**config.mk**
```make
export PLATFORM = ihp-sg13g2
export DESIGN_NAME = sm83_alu_unit
export DESIGN_NICKNAME = d
export VERILOG_FILES = /design/src/rtl/sm83_pkg.sv /design/src/rtl/sm83_alu_core.sv /design/src/rtl/sm83_alu_unit.sv
export SDC_FILE = /design/constraint.sdc
export NUM_CORES = 1
export LEC_CHECK = 0
export BUFFER_PORTS_ARGS = -buffer_cell sg13g2_buf_2
export CAP_MARGIN = 25
export CORE_MARGIN = 20
export CORE_UTILIZATION = 49
export DETAILED_ROUTE_END_ITERATION = 10
export PLACE_DENSITY = 0.78
export SETUP_SLACK_MARGIN = 0.15
export SKIP_LAST_GASP = 1
export SYNTH_ARGS = -nofsm -noshare
export SYNTH_HDL_FRONTEND = slang
export SYNTH_SLANG_ARGS = --single-unit
export TNS_END_PERCENT = 50
```
**constraint.sdc**
```tcl
create_clock -name clk -period 2.4 [get_ports clk]
set_input_delay 0.36 -clock clk [delete_from_list [all_inputs] [get_ports clk]]
set_output_delay 0.36 -clock clk [all_outputs]
set_load 0.01 [all_outputs]
```
**src/rtl/sm83_pkg.sv**
```systemverilog
// rtl/sm83_pkg.sv - shared SM83 ALU types, op codes and flag bit positions
package sm83_pkg;

  typedef enum logic [2:0] {
    ALU_COPY_A   = 3'd0,
    ALU_COPY_B   = 3'd1,
    ALU_INC_B    = 3'd2,
    ALU_DEC_B    = 3'd3,
    ALU_ADD_LO   = 3'd4,
    ALU_ADD_HI   = 3'd5,
    ALU_INST_ALU = 3'd6,
    ALU_INST_ACC = 3'd7
  } alu_op_e;

  typedef enum logic [0:0] {
    SEL_A_ACC  = 1'b0,
    SEL_A_REG1 = 1'b1
  } alu_sel_a_e;

  typedef enum logic [0:0] {
    SEL_B_REG2 = 1'b0,
    SEL_B_SIGN = 1'b1
  } alu_sel_b_e;

  typedef enum logic [1:0] {
    FLAG_SET_NONE    = 2'd0,
    FLAG_SET_ALL     = 2'd1,
    FLAG_SET_KEEP_Z  = 2'd2,
    FLAG_SET_CLEAR_Z = 2'd3
  } alu_flag_set_e;

  // Bit positions inside the 4-bit {Z,N,H,C} flag vector
  localparam int FLAG_C = 0;
  localparam int FLAG_H = 1;
  localparam int FLAG_N = 2;
  localparam int FLAG_Z = 3;

  // Core op codes not derived directly from instruction bits
  localparam logic [4:0] CORE_ADD_LO = 5'b00000;
  localparam logic [4:0] CORE_ADD_HI = 5'b00001;
  localparam logic [4:0] CORE_COPY_A = 5'b11000;
  localparam logic [4:0] CORE_COPY_B = 5'b11001;
  localparam logic [4:0] CORE_INC_B  = 5'b11010;
  localparam logic [4:0] CORE_DEC_B  = 5'b11011;

  localparam logic [2:0] OP_ADD = 3'd0;
  localparam logic [2:0] OP_ADC = 3'd1;
  localparam logic [2:0] OP_SUB = 3'd2;
  localparam logic [2:0] OP_SBC = 3'd3;
  localparam logic [2:0] OP_AND = 3'd4;
  localparam logic [2:0] OP_XOR = 3'd5;
  localparam logic [2:0] OP_OR  = 3'd6;
  localparam logic [2:0] OP_CP  = 3'd7;

  localparam logic [2:0] ACC_RLCA = 3'd0;
  localparam logic [2:0] ACC_RRCA = 3'd1;
  localparam logic [2:0] ACC_RLA  = 3'd2;
  localparam logic [2:0] ACC_RRA  = 3'd3;
  localparam logic [2:0] ACC_DAA  = 3'd4;
  localparam logic [2:0] ACC_CPL  = 3'd5;
  localparam logic [2:0] ACC_SCF  = 3'd6;
  localparam logic [2:0] ACC_CCF  = 3'd7;

  function automatic logic [3:0] pack_flags(input logic z, input logic n, input logic h,
                                            input logic c);
    return {z, n, h, c};
  endfunction

endpackage

```
**src/rtl/sm83_alu_core.sv**
```systemverilog
// rtl/sm83_alu_core.sv - combinational SM83 ALU core: 5-bit op, operands and flags in, result and flags out
module sm83_alu_core
  import sm83_pkg::*;
(
  input  logic [7:0] a,
  input  logic [7:0] b,
  input  logic [4:0] op,
  input  logic [3:0] flag_in,
  output logic [7:0] out,
  output logic [3:0] flag_out
);

  logic       z_in, n_in, h_in, c_in, use_c;
  logic [8:0] add_res, sub_res;
  logic       add_h, sub_h;
  logic       daa_hi, daa_lo;
  logic [7:0] daa_adj, daa_res, inc_res, dec_res;

  assign z_in = flag_in[FLAG_Z];
  assign n_in = flag_in[FLAG_N];
  assign h_in = flag_in[FLAG_H];
  assign c_in = flag_in[FLAG_C];

  // Carry-in only for ADC/SBC; CP shares op[0]=1 but must ignore it
  assign use_c = c_in & op[0] & ~op[2];

  assign add_res = {1'b0, a} + {1'b0, b} + {8'd0, use_c};
  assign sub_res = {1'b0, a} - {1'b0, b} - {8'd0, use_c};

  // Carry/borrow into bit 4 recovered from the bit-4 sum: a4 ^ b4 ^ r4
  assign add_h = a[4] ^ b[4] ^ add_res[4];
  assign sub_h = a[4] ^ b[4] ^ sub_res[4];

  assign daa_hi  = n_in ? c_in : (c_in | (a > 8'h99));
  assign daa_lo  = n_in ? h_in : (h_in | (a[3:0] > 4'd9));
  assign daa_adj = {1'b0, daa_hi, daa_hi, 2'b00, daa_lo, daa_lo, 1'b0};
  assign daa_res = n_in ? (a - daa_adj) : (a + daa_adj);

  assign inc_res = b + 8'd1;
  assign dec_res = b - 8'd1;

  always_comb begin
    out      = a;
    flag_out = flag_in;
    case (op[4:3])
      2'b00: begin
        case (op[2:0])
          OP_ADD, OP_ADC: begin
            out      = add_res[7:0];
            flag_out = pack_flags(add_res[7:0] == 8'd0, 1'b0, add_h, add_res[8]);
          end
          OP_SUB, OP_SBC: begin
            out      = sub_res[7:0];
            flag_out = pack_flags(sub_res[7:0] == 8'd0, 1'b1, sub_h, sub_res[8]);
          end
          OP_AND: begin
            out      = a & b;
            flag_out = pack_flags((a & b) == 8'd0, 1'b0, 1'b1, 1'b0);
          end
          OP_XOR: begin
            out      = a ^ b;
            flag_out = pack_flags((a ^ b) == 8'd0, 1'b0, 1'b0, 1'b0);
          end
          OP_OR: begin
            out      = a | b;
            flag_out = pack_flags((a | b) == 8'd0, 1'b0, 1'b0, 1'b0);
          end
          default: begin
            out      = a;
            flag_out = pack_flags(sub_res[7:0] == 8'd0, 1'b1, sub_h, sub_res[8]);
          end
        endcase
      end
      2'b01: begin
        case (op[2:0])
          ACC_RLCA: begin
            out      = {a[6:0], a[7]};
            flag_out = pack_flags(1'b0, 1'b0, 1'b0, a[7]);
          end
          ACC_RRCA: begin
            out      = {a[0], a[7:1]};
            flag_out = pack_flags(1'b0, 1'b0, 1'b0, a[0]);
          end
          ACC_RLA: begin
            out      = {a[6:0], c_in};
            flag_out = pack_flags(1'b0, 1'b0, 1'b0, a[7]);
          end
          ACC_RRA: begin
            out      = {c_in, a[7:1]};
            flag_out = pack_flags(1'b0, 1'b0, 1'b0, a[0]);
          end
          ACC_DAA: begin
            out      = daa_res;
            flag_out = pack_flags(daa_res == 8'd0, n_in, 1'b0, daa_hi);
          end
          ACC_CPL: begin
            out      = ~a;
            flag_out = pack_flags(z_in, 1'b1, 1'b1, c_in);
          end
          ACC_SCF: begin
            out      = a;
            flag_out = pack_flags(z_in, 1'b0, 1'b0, 1'b1);
          end
          default: begin
            out      = a;
            flag_out = pack_flags(z_in, 1'b0, 1'b0, ~c_in);
          end
        endcase
      end
      2'b11: begin
        case (op)
          CORE_COPY_B: out = b;
          CORE_INC_B: begin
            out      = inc_res;
            flag_out = pack_flags(inc_res == 8'd0, 1'b0, b[3:0] == 4'hF, c_in);
          end
          CORE_DEC_B: begin
            out      = dec_res;
            flag_out = pack_flags(dec_res == 8'd0, 1'b1, b[3:0] == 4'h0, c_in);
          end
          default: out = a;
        endcase
      end
      default: out = a;
    endcase
  end

endmodule

```
**src/rtl/sm83_alu_unit.sv**
```systemverilog
// rtl/sm83_alu_unit.sv - SM83 ALU slice: operand select, op encode, flag-set mask and internal carry
module sm83_alu_unit
  import sm83_pkg::*;
(
  input  logic       clk,
  input  logic       reset,
  input  logic [1:0] t_cycle,
  input  logic [2:0] alu_op,
  input  logic       alu_sel_a,
  input  logic       alu_sel_b,
  input  logic [1:0] alu_flag_set,
  input  logic [2:0] inst_op,
  input  logic [7:0] reg_a,
  input  logic [7:0] reg1,
  input  logic [7:0] reg2,
  input  logic [3:0] flag_read,
  output logic [7:0] alu_out,
  output logic [3:0] flag_next,
  output logic       flag_write
);

  alu_op_e       op;
  alu_flag_set_e flag_set;
  logic [7:0]    a, b;
  logic [4:0]    core_op;
  logic [3:0]    core_flag_in, core_flag_out;
  logic          icarry;

  assign op       = alu_op_e'(alu_op);
  assign flag_set = alu_flag_set_e'(alu_flag_set);

  assign a = (alu_sel_a_e'(alu_sel_a) == SEL_A_REG1) ? reg1 : reg_a;
  assign b = (alu_sel_b_e'(alu_sel_b) == SEL_B_SIGN) ? {8{reg2[7]}} : reg2;

  always_comb begin
    core_op = CORE_COPY_A;
    case (op)
      ALU_COPY_A:   core_op = CORE_COPY_A;
      ALU_COPY_B:   core_op = CORE_COPY_B;
      ALU_INC_B:    core_op = CORE_INC_B;
      ALU_DEC_B:    core_op = CORE_DEC_B;
      ALU_ADD_LO:   core_op = CORE_ADD_LO;
      ALU_ADD_HI:   core_op = CORE_ADD_HI;
      ALU_INST_ALU: core_op = {2'b00, inst_op};
      ALU_INST_ACC: core_op = {2'b01, inst_op};
      default:      core_op = CORE_COPY_A;
    endcase
  end

  // High byte of a 16-bit add sees only the carry saved from the low byte
  assign core_flag_in = (op == ALU_ADD_HI) ? {3'b000, icarry} : flag_read;

  sm83_alu_core u_core (
    .a        (a),
    .b        (b),
    .op       (core_op),
    .flag_in  (core_flag_in),
    .out      (alu_out),
    .flag_out (core_flag_out)
  );

  always_comb begin
    flag_next = core_flag_in;
    case (flag_set)
      FLAG_SET_NONE:    flag_next = core_flag_in;
      FLAG_SET_ALL:     flag_next = core_flag_out;
      FLAG_SET_KEEP_Z:  flag_next = {flag_read[FLAG_Z], core_flag_out[FLAG_N:FLAG_C]};
      FLAG_SET_CLEAR_Z: flag_next = {1'b0, core_flag_out[FLAG_N:FLAG_C]};
      default:          flag_next = core_flag_in;
    endcase
  end

  assign flag_write = (flag_set != FLAG_SET_NONE);

  always_ff @(posedge clk) begin
    if (reset) begin
      icarry <= 1'b0;
    end else if (t_cycle == 2'd3 && op == ALU_ADD_LO) begin
      icarry <= core_flag_out[FLAG_C];
    end
  end

endmodule

```
**ihp-sg13g2_excerpts/config.mk**
```make
# Some lines of ihp-sg13g2/config.mk
# A value set with ?= is a default, which the design's own settings replace.
export DONT_USE_CELLS += \
sg13g2_lgcp_1 \
sg13g2_sighold \
sg13g2_slgcp_1 \
sg13g2_dfrbp_2
export CORE_MARGIN ?= 17.5
export PLACE_DENSITY ?= 0.65
export MIN_ROUTING_LAYER    ?= Metal2
export MAX_ROUTING_LAYER    ?= Metal5
```
**ihp-sg13g2_excerpts/tech.lef**
```lef
# Some lines of ihp-sg13g2/lef/sg13g2_tech.lef
LAYER Metal2
  TYPE ROUTING ;
  DIRECTION VERTICAL ;
  PITCH 0.48 ;
  WIDTH 0.20 ;
END Metal2
LAYER Metal3
  TYPE ROUTING ;
  DIRECTION HORIZONTAL ;
  PITCH 0.42 ;
  WIDTH 0.20 ;
END Metal3
LAYER Metal4
  TYPE ROUTING ;
  DIRECTION VERTICAL ;
  PITCH 0.48 ;
  WIDTH 0.20 ;
END Metal4
LAYER Metal5
  TYPE ROUTING ;
  DIRECTION HORIZONTAL ;
  PITCH 0.42 ;
  WIDTH 0.20 ;
END Metal5
# Some lines of ihp-sg13g2/lef/sg13g2_stdcell.lef
SITE CoreSite
  CLASS CORE ;
  SIZE 0.48 BY 3.78 ;
END CoreSite
```
**ihp-sg13g2_excerpts/setRC.tcl**
```tcl
# Some lines of ihp-sg13g2/setRC.tcl
# Resistance in kohm and capacitance in pF, per um of wire. Final timing uses extracted values instead.
set_layer_rc -layer Metal2 -resistance 2.53519E-03 -capacitance 1.69121E-04
set_layer_rc -layer Metal3 -resistance 1.54329E-03 -capacitance 1.82832E-04
set_layer_rc -layer Metal4 -resistance 6.31424E-04 -capacitance 1.66454E-04
set_layer_rc -layer Metal5 -resistance 6.84051E-04 -capacitance 8.57431E-05
set_wire_rc -signal -resistance 2.07259E-03 -capacitance 1.73072E-04
set_wire_rc -clock -resistance 2.48603E-03 -capacitance 1.44812E-04
```
**ihp-sg13g2_excerpts/cells.lib**
```liberty
/* Excerpt of the cell library that the flow read, with its values unchanged. It holds, for a
   selection of cell families, the type with the most total area after synthesis. It also covers
   part of the worst setup path after layout. Some of that path's arcs have their delay table, with
   only the index points near the path's slews and loads. Where several tables fit an arc's edges,
   the slowest sets its delay; tables that set no delay on this path are left out. Other cells,
   attributes and tables are omitted. */
/* ihp-sg13g2/lib/sg13g2_stdcell_typ_1p20V_25C.lib */
library (sg13g2_stdcell_typ_1p20V_25C) {
  delay_model : table_lookup;
  capacitive_load_unit (1,pf);
  leakage_power_unit : "1pW";
  time_unit : "1ns";
  voltage_unit : "1V";
  nom_temperature : 25;
  nom_voltage : 1.2;
  operating_conditions (sg13g2_stdcell_typ_1p20V_25C) {
    process : 1;
    temperature : 25;
    voltage : 1.2;
  }
  lu_table_template (TIMING_DELAY_7x7ds1) {
    variable_1 : input_net_transition;
    variable_2 : total_output_net_capacitance;
  }
  cell (sg13g2_a21oi_1) {
    area : 9.072;
    cell_leakage_power : 114.477;
    pin (Y) {
      direction : "output";
      function : "!((A1*A2)+B1)";
    }
    pin (A1) {
      direction : "input";
      capacitance : 0.00301392;
    }
    pin (A2) {
      direction : "input";
      capacitance : 0.00304949;
    }
    pin (B1) {
      direction : "input";
      capacitance : 0.00287829;
    }
  }
  cell (sg13g2_a22oi_1) {
    area : 10.8486;
    pin (Y) {
      direction : "output";
      function : "!((A1*A2)+(B1*B2))";
      timing () {
        related_pin : "A1";
        timing_sense : negative_unate;
        timing_type : combinational;
        when : "(A2 * B1)";
        cell_rise (TIMING_DELAY_7x7ds1) {
          index_1 ("0.0186, 0.0966, 0.174");
          index_2 ("0.001, 0.0234");
          values ( \
            "0.0540753, 0.18555", \
            "0.082028, 0.218856", \
            "0.0986505, 0.246579" \
          );
        }
      }
    }
    pin (A1) {
      direction : "input";
      capacitance : 0.00310361;
    }
    pin (A2) {
      direction : "input";
      capacitance : 0.00309569;
    }
    pin (B1) {
      direction : "input";
      capacitance : 0.00303787;
    }
    pin (B2) {
      direction : "input";
      capacitance : 0.00301539;
    }
  }
  cell (sg13g2_and2_1) {
    area : 9.072;
    pin (X) {
      direction : "output";
      function : "(A*B)";
      timing () {
        related_pin : "B";
        timing_sense : positive_unate;
        timing_type : combinational;
        cell_rise (TIMING_DELAY_7x7ds1) {
          index_1 ("0.0186, 0.0966, 0.174");
          index_2 ("0.001, 0.0234");
          values ( \
            "0.0708644, 0.139707", \
            "0.101782, 0.171414", \
            "0.12286, 0.19369" \
          );
        }
      }
    }
    pin (A) {
      direction : "input";
      capacitance : 0.00254256;
    }
    pin (B) {
      direction : "input";
      capacitance : 0.00253612;
    }
  }
  cell (sg13g2_buf_16) {
    area : 45.36;
    pin (X) {
      direction : "output";
      function : "A";
      timing () {
        related_pin : "A";
        timing_sense : positive_unate;
        timing_type : combinational;
        cell_rise (TIMING_DELAY_7x7ds1) {
          index_1 ("0.0186, 0.0966, 0.174");
          index_2 ("0.001, 0.3744");
          values ( \
            "0.0559696, 0.129942", \
            "0.09361, 0.168776", \
            "0.118026, 0.195208" \
          );
        }
      }
    }
    pin (A) {
      direction : "input";
      capacitance : 0.0170499;
    }
  }
  cell (sg13g2_mux2_2) {
    area : 19.9584;
    pin (X) {
      direction : "output";
      function : "(!S*A0)+(S*A1)";
      timing () {
        related_pin : "S";
        timing_sense : negative_unate;
        timing_type : combinational;
        when : "(A0 * !A1)";
        cell_fall (TIMING_DELAY_7x7ds1) {
          index_1 ("0.0186, 0.0966");
          index_2 ("0.001, 0.0468, 0.078");
          values ( \
            "0.15996, 0.238554, 0.27659", \
            "0.193317, 0.272163, 0.310003" \
          );
        }
      }
    }
    pin (A0) {
      direction : "input";
      capacitance : 0.00277208;
    }
    pin (A1) {
      direction : "input";
      capacitance : 0.00287527;
    }
    pin (S) {
      direction : "input";
      capacitance : 0.00504218;
    }
  }
  cell (sg13g2_nand2_2) {
    area : 10.8864;
    pin (Y) {
      direction : "output";
      function : "!(A*B)";
      timing () {
        related_pin : "B";
        timing_sense : negative_unate;
        timing_type : combinational;
        cell_fall (TIMING_DELAY_7x7ds1) {
          index_1 ("0.0186, 0.0966");
          index_2 ("0.001, 0.0468");
          values ( \
            "0.0335398, 0.133185", \
            "0.0573555, 0.170153" \
          );
        }
      }
    }
    pin (A) {
      direction : "input";
      capacitance : 0.00559162;
    }
    pin (B) {
      direction : "input";
      capacitance : 0.00571313;
    }
  }
  cell (sg13g2_nor2_1) {
    area : 7.2576;
    cell_leakage_power : 82.9235;
    pin (Y) {
      direction : "output";
      function : "!(A+B)";
    }
    pin (A) {
      direction : "input";
      capacitance : 0.00304068;
    }
    pin (B) {
      direction : "input";
      capacitance : 0.00291906;
    }
  }
  cell (sg13g2_o21ai_1) {
    area : 9.072;
    cell_leakage_power : 126.64;
    pin (Y) {
      direction : "output";
      function : "!((A1+A2)*B1)";
    }
    pin (A1) {
      direction : "input";
      capacitance : 0.00337155;
    }
    pin (A2) {
      direction : "input";
      capacitance : 0.0033406;
    }
    pin (B1) {
      direction : "input";
      capacitance : 0.00320963;
    }
  }
}
```
# --- After elaboration in Yosys (flattened, before gate mapping) ---
# Cells that the tools add are included.
op_classes:
  bitwise: 13
  n_addsub: 8
  magnitude_cmp: 2
  mux: 16
  n_reduce_logical: 19
  n_eq_ne: 23
ops:
  columns: ["cell", "count"]
  rows:
  - ["logical NOT 8 bit", 8]
  - ["case mux 8 bit (3 select lines)", 2]
  - ["case mux 8 bit (6 select lines)", 1]
  - ["case mux 5 bit (8 select lines)", 1]
  - ["case mux 8 bit (5 select lines)", 1]
  - ["case mux 4 bit (4 select lines)", 2]
  - ["== test 3 bit (second input constant)", 7]
  - ["case mux 4 bit (5 select lines)", 1]
  - ["2-to-1 mux 8 bit", 2]
  - ["== test 5 bit (second input constant)", 3]
  - ["== test 3 x 2 -> 1 bit (second input constant)", 4]
  - ["case mux 4 bit (3 select lines)", 1]
  - ["adder 8 x 8 -> 9 bit", 1]
  - ["adder 9 x 1 -> 9 bit", 1]
  - ["subtractor 8 x 8 -> 9 bit", 1]
  - ["subtractor 9 x 1 -> 9 bit", 1]
  - ["adder 8 x 1 -> 8 bit (second input constant)", 1]
  - ["adder 8 x 7 -> 8 bit", 1]
  - ["bitwise AND 8 bit", 1]
  - ["== test 2 bit (second input constant)", 4]
  - ["> comparator 8 bit (second input constant)", 1]
  - ["inverter 8 bit", 1]
  - ["bitwise OR 8 bit", 1]
  - ["case mux 4 bit (2 select lines)", 1]
  - ["other kinds (20)", 33]
totals:
  reg_bits: 1
  word_cells: 82
  out_inout_bits: 13
  inputBits: 42

# --- Longest topological paths before layout ---
depth:
  depth_word: 10
  depth_mapped: 14
  ltp_nobuf: 10

# --- Modules after synthesis ---
# Synthesis repeated with hierarchy kept, for this count alone.
hier_totals:
  hier_cells: 704
  area_unflattened_um2: 6880.9
modules_own_cells:
  columns: ["mod", "area_each_um2", "cells_each", "n_inst", "seq_area_each_um2"]
  rows:
  - ["sm83_alu_core", 6267.6, 652, 1, 0.0]
  - ["sm83_alu_unit", 613.3, 52, 1, 49.0]

# --- Worst setup path after synthesis ---
# No wires, ideal clock.
synth_timing:
  path_type: "in2out"
  from: "input port alu_op[2]"
  to: "output port flag_next[3]"
  required_time_ns: 2.040
  path_stages: 14
  arrival_ns: 1.933
  n_path_buf: 4
  slack_ns: 0.107
  path_cell_list: "buf_16 nand3b_1 buf_8 mux2_2 buf_8 nand3b_1 a221oi_1 buf_4 o21ai_1 o21ai_1 xor2_1 nand3_1 a21o_1 o21ai_1"
synth_via:
  elab_chain_len: 10
  elab_cells_between_ends: 45
  classes_between: "add/sub (4); eq/ne (17); mux (10); bitwise (5); reduce/logical (9)"
synth_rtl:
  columns: ["element", "line_no", "source"]
  rows:
  - ["from (decl)", "sm83_alu_unit.sv:8", "input logic [2:0] alu_op,"]
  - ["parallel branches: the longest is 9 deep, another holds subtractor 9 x 1 -> 9 bit", null, null]
  - ["case mux 4 bit (4 select lines) *", "sm83_alu_unit.sv:64", "case (flag_set)"]
  - ["to (decl)", "sm83_alu_unit.sv:18", "output logic [3:0] flag_next,"]
# Every way passes the cells marked *.

# --- Worst setup path in the final report ---
# Same ends and word-level chain as after synthesis.

# --- The excerpt's cells in the synthesized netlist ---
synth_cells_by_type:
  columns: ["cell_type", "count", "total_area_um2"]
  rows:
  - ["o21ai_1", 69, 626.0]
  - ["a21oi_1", 66, 598.8]
  - ["nor2_1", 73, 529.8]
  - ["a22oi_1", 24, 260.4]
  - ["and2_1", 17, 154.2]
  - ["buf_16", 1, 45.4]
  - ["mux2_2", 2, 39.9]
  - ["other types (27)", 352, 3815.7]
  - ["total", 604, 6070.1]

# --- Slew, load and delay along the final worst setup path ---
# Extracted parasitics: loads include the wires, and delays are computed at the effective capacitance, not at the whole load.
layout_launch:
  path_type: "in2out"
  input_arrival_ns: 0.3600
layout_path_arcs:
  columns: ["cell_type", "arc", "edge_in_out", "wire_delay_in_ns", "in_slew_ns", "fanout", "load_cap_pF", "arc_delay_ns", "out_arrival_ns"]
  rows:
  - ["buf_16", "A->X", "rise->rise", 0.0003, 0.0005, 2, 0.0095, 0.0489, 0.4092]
  - ["buf_2", "A->X", "rise->rise", 0.0001, 0.0156, 2, 0.0080, 0.0653, 0.4746]
  - ["and2_1", "B->X", "rise->rise", 0.0001, 0.0275, 2, 0.0091, 0.0993, 0.5740]
  - ["mux2_2", "S->X", "rise->fall", 0.0001, 0.0485, 4, 0.0246, 0.2129, 0.7870]
  - ["buf_2", "A->X", "fall->fall", 0.0007, 0.0695, 2, 0.0114, 0.0988, 0.8865]
  - ["a21o_1", "A2->X", "fall->fall", 0.0001, 0.0312, 1, 0.0081, 0.1262, 1.0128]
  - ["a22oi_1", "A1->Y", "fall->rise", 0.0001, 0.0411, 3, 0.0149, 0.1446, 1.1575]
  - ["buf_1", "A->X", "rise->rise", 0.0002, 0.1590, 1, 0.0080, 0.1206, 1.2783]
  - ["nand2_2", "B->Y", "rise->fall", 0.0001, 0.0455, 5, 0.0249, 0.0957, 1.3741]
  - ["buf_1", "A->X", "fall->fall", 0.0006, 0.1028, 1, 0.0035, 0.0934, 1.4680]
  - ["and4_1", "C->X", "fall->fall", 0.0000, 0.0238, 1, 0.0058, 0.0883, 1.5563]
  - ["o21ai_1", "A1->Y", "fall->rise", 0.0001, 0.0330, 1, 0.0082, 0.1226, 1.6790]
  - ["a221oi_1", "A1->Y", "rise->fall", 0.0001, 0.1158, 1, 0.0078, 0.1269, 1.8060]
  - ["nor4_2", "D->Y", "fall->rise", 0.0001, 0.1032, 1, 0.0053, 0.1143, 1.9204]
  - ["o21ai_1", "B1->Y", "rise->fall", 0.0000, 0.1134, 1, 0.0053, 0.0762, 1.9967]
  - ["buf_2", "A->X", "fall->fall", 0.0000, 0.0568, 1, 0.0152, 0.0979, 2.0947]
layout_capture:
  arrival_ns: 2.0950
  required_time_ns: 2.0400
  slack_ns: -0.0550

==> results by group <==
Routing
  – Post-DR vias/cell: roughly 7
  – Drt drc: 0
  – Count of routing violations after the opening detailed-route iteration: 647
  – Total Wirelength: 21760 µm
  – Average wire per cell in the routed design: 27.93 µm
  – Total iterations of the first detailed-routing run: 5
  – Antenna-violating nets left: 0
  – Vias: ~5600

Logic synthesis
  – Post-synth top flop: sg13g2_dfrbpq_1
  – Share of the yosys chip area belonging to registers: 0.008071
  – Instance count of the mapped netlist: 604
  – Yosys warnings: 1
  – Number of register bits inferred by synthesis: 1
  – Cell area after synthesis: 6071 µm²
  – Synthesized netlist net count: 646
  – Average cell area after synthesis: 10.05 µm²
  – Distinct cell type count of the synthesized netlist: 34

Layout
  – Largest registers: icarry x1
  – Final cell area excluding filler cells: about 7600 µm²
  – Leading cell types in the layout, fill and taps excluded: 148 x sg13g2_buf_1, 72 x sg13g2_buf_2, 69 x sg13g2_o21ai_1, 67 x sg13g2_nand2_1, 67 x sg13g2_nor2_1
  – Diode insertion count for antenna repair: 0
  – NumNets Final: around 800
  – Share of post-route cells with drive strength above 1: 0.1502
  – Area growth from synthesis to layout: 25.22%
  – Flip-flop count of the largest register, all copies and words added: 1
  – Final core occ: 0.6478
  – Top register by number of flip-flops: icarry
  – Commonest non-fill, non-tap cell in the layout: sg13g2_buf_1
  – Fillers: 642

Timing
  – Hold Vio Cnt, Final: 0
  – Final worst path period share: 1.023
  – Setup repair after global routing missed its margin: true
  – Highest achievable clock rate: 407.3 MHz
  – Worst setup skew after layout: 0 ps
  – Transition time of the tightest slew-check pin: 397.3 ps
  – Final period demand of the worst path: 2455 ps
  – Number of max-fanout violations in the final report: 0
  – Max-slew violation total from the final report: 0
  – Setup violators final: 5
  – Worst path setup slack after routing: -54.96 ps
  – WHS: 414.7 ps
  – Normalized max-slew margin: 0.8416

Global route
  – Pin count of the biggest net entering global routing: 9
  – Number of antenna violations at the first check in global routing: 0
  – Vias in the first global route: 4945
  – Total grt overflow: 0
  – Global-route wire length before repair: ~32000 µm
  – Total global routing track utilization: 0.1164

Floorplanning
  – Die W: around 150 µm
  – Starting density of the core: 0.5173
  – Area of the core: 11740 µm²
  – Total I/O pin count: 55
  – Standard-cell row count: 28
  – Die area: 22890 µm²
  – Tapcell Cnt: 0
  – Y dimension of the die: approximately 150 µm

Outcome
  – Status: complete, but fails checks
  – Violated checks: setup timing

Setup path
  – Top Family by Delay on Critical Path: compound AO/OA/AOI/OAI gates
  – Buffers & Inverters on Critical Path: 6
  – Most used cell along the critical path: sg13g2_buf_2
  – Slowest cell on crit path: sg13g2_mux2_2
  – CP max stage delay: 210 ps
  – Worst-path maximum fanout: 5
  – CP required: 2040 ps
  – Crit path launch type: input port
  – Critical Path End Type: output pin
  – Worst endpoint data arrival time: roughly 2100 ps
  – Crit Path Class: input port to output pin
  – Critical Path, Cell by Cell: buf_16 > buf_2 > and2_1 > mux2_2 > buf_2 > a21o_1 > a22oi_1 > buf_1 > nand2_2 > buf_1 > and4_1 > o21ai_1 > a221oi_1 > nor4_2 > o21ai_1 > buf_2

Pwr
  – Cell Pwr Density: slightly above 100 nW/µm²
  – Share of total power in sequential cells: 0.030
  – Maximum VDD drop: around 3 mV
  – Total internal power: 0.0003410 W
  – Switching part of the total power: 0.5676
  – Switching Power: 0.0004480 W
  – Sequential power: 0.0000234 W
  – Heaviest power group: combinational logic
  – Comb pwr: 0.000766 W
  – Fraction of power consumed by combinational cells: 0.970
  – Leak pwr: between 300 and 400 nW

Placement
  – Placer congestion estimate: 0.6035
  – Number of port buffers: 54
  – Area of placed instances: 7078 µm²
  – HPWL reported at the end of detailed placement: 17670 µm

CTS
  – Clock latency at the later pin of the worst-skew pair: 0 ps
  – CTS clk-pin slew, worst paths: 0 ps

Run
  – Maxcap violations: 0

Min path
  – Min-delay worst type: flop to flop
-- worst paths after layout --
kind	to	from	cells past startpoint	slack [ps]
setup / recovery	flag_next[3]	alu_op[2]	16	-50
hold / removal	icarry	icarry	3	410
setup reg to reg	icarry	icarry	13	610
hold reg to reg	icarry	icarry	3	410
-- cell families after synthesis --
kind of cell,after synthesis,share of synthesized area
compound gates,199,0.3352
xor+xnor,33,0.07891
buf+inv,71,0.1103
flops,1,0.008071
mux,28,0.08429
other cells,1,0.001196
simple gates,271,0.3820
-- per-layer routing --
layer / track usage / vias up / share of wire / wire length (µm)
Metal4: 0.01619 / 45 / 0.15 / 3327
Metal1: - / 2510 / - / -
Metal3: 0.1806 / 591 / 0.42 / 9235
Metal5: 0 / - / 0.013 / 289
Metal2: 0.2831 / 2475 / 0.41 / 8905
-- metrics by stage --
stage / std cells / setup TNS (ps) / total power (W) / setup WS (ps)
after floorplan: 604 / 0 / 0.0004725 / 121.9
after global placement: 748 / -330.6 / 0.0006764 / -86.61
after detailed placement: 748 / -603.1 / 0.0007006 / -132.9
after CTS: 763 / 0 / 0.0007310 / 15.66
after global routing: 779 / -886.4 / 0.0008347 / -176.7
final: 779 / -185.4 / 0.0007893 / -54.96
-- worst reg2reg max path: stages (launching register included) --
cell and delay (ps):
sg13g2_dfrbpq_1 180, sg13g2_mux2_2 180, sg13g2_buf_2 100, sg13g2_a21o_1 120
sg13g2_a22oi_1 140, sg13g2_buf_1 110, sg13g2_nand3b_1 90, sg13g2_nand3_1 150
sg13g2_a21oi_1 120, sg13g2_o21ai_1 80, sg13g2_a22oi_1 180, sg13g2_buf_1 110
sg13g2_buf_1 60, sg13g2_a21oi_1 50
-- cell usage after synthesis, types with 3 or more instances --
library cell	instances	area share
sg13g2_nand4_1	17	0.030
sg13g2_nand3b_1	6	0.013
sg13g2_xnor2_1	30	0.072
sg13g2_a22oi_1	24	0.043
sg13g2_nor3_1	16	0.024
sg13g2_and2_1	17	0.025
sg13g2_nor2_1	73	0.087
sg13g2_nor2b_1	14	0.021
sg13g2_xor2_1	3	0.0072
sg13g2_nand3_1	25	0.037
sg13g2_mux2_1	26	0.078
sg13g2_inv_1	14	0.013
sg13g2_buf_2	5	0.0075
sg13g2_a21oi_1	66	0.099
sg13g2_buf_8	5	0.019
sg13g2_buf_4	7	0.017
sg13g2_o21ai_1	69	0.10
sg13g2_a21oi_2	3	0.0072
sg13g2_buf_1	39	0.047
sg13g2_or2_1	5	0.0075
sg13g2_a21o_1	17	0.036
sg13g2_a221oi_1	20	0.048
sg13g2_nand2b_1	9	0.013
sg13g2_or3_1	4	0.0084
sg13g2_nor4_1	10	0.018
sg13g2_nand2_1	69	0.082
-- power by group through the flow --
stage                     Sequential, W  Clock (W)  Combinational (W)
after floorplan               0.0000233          0           0.000449
after global placement        0.0000234          0           0.000653
after detailed placement      0.0000234          0           0.000677
after CTS                     0.0000234          0           0.000708
after global routing          0.0000234          0           0.000811
-- area by class of cell --
| class | count | area, µm² | share of cell area |
|---|---|---|---|
| multi-input cells | 531 | 5443 | 0.7160 |
| flip-flops and latches | 1 | 48.99 | 0.006444 |
| tie cells | 1 | 7.258 | 0.0009547 |
| repair buffers | 232 | 2027 | 0.2666 |
| inverters | 14 | 76.20 | 0.01002 |
-- timing repair --
action / in CTS / in global routing
hold endpoints to repair: 0 / 0
hold buffers: 0 / 0
resized for setup: 27 / 25
pin swaps: 32 / 22
endpoints found under the setup margin: 11 / 13
setup buffers: 15 / 16
Power figures use the tool's default switching activity.
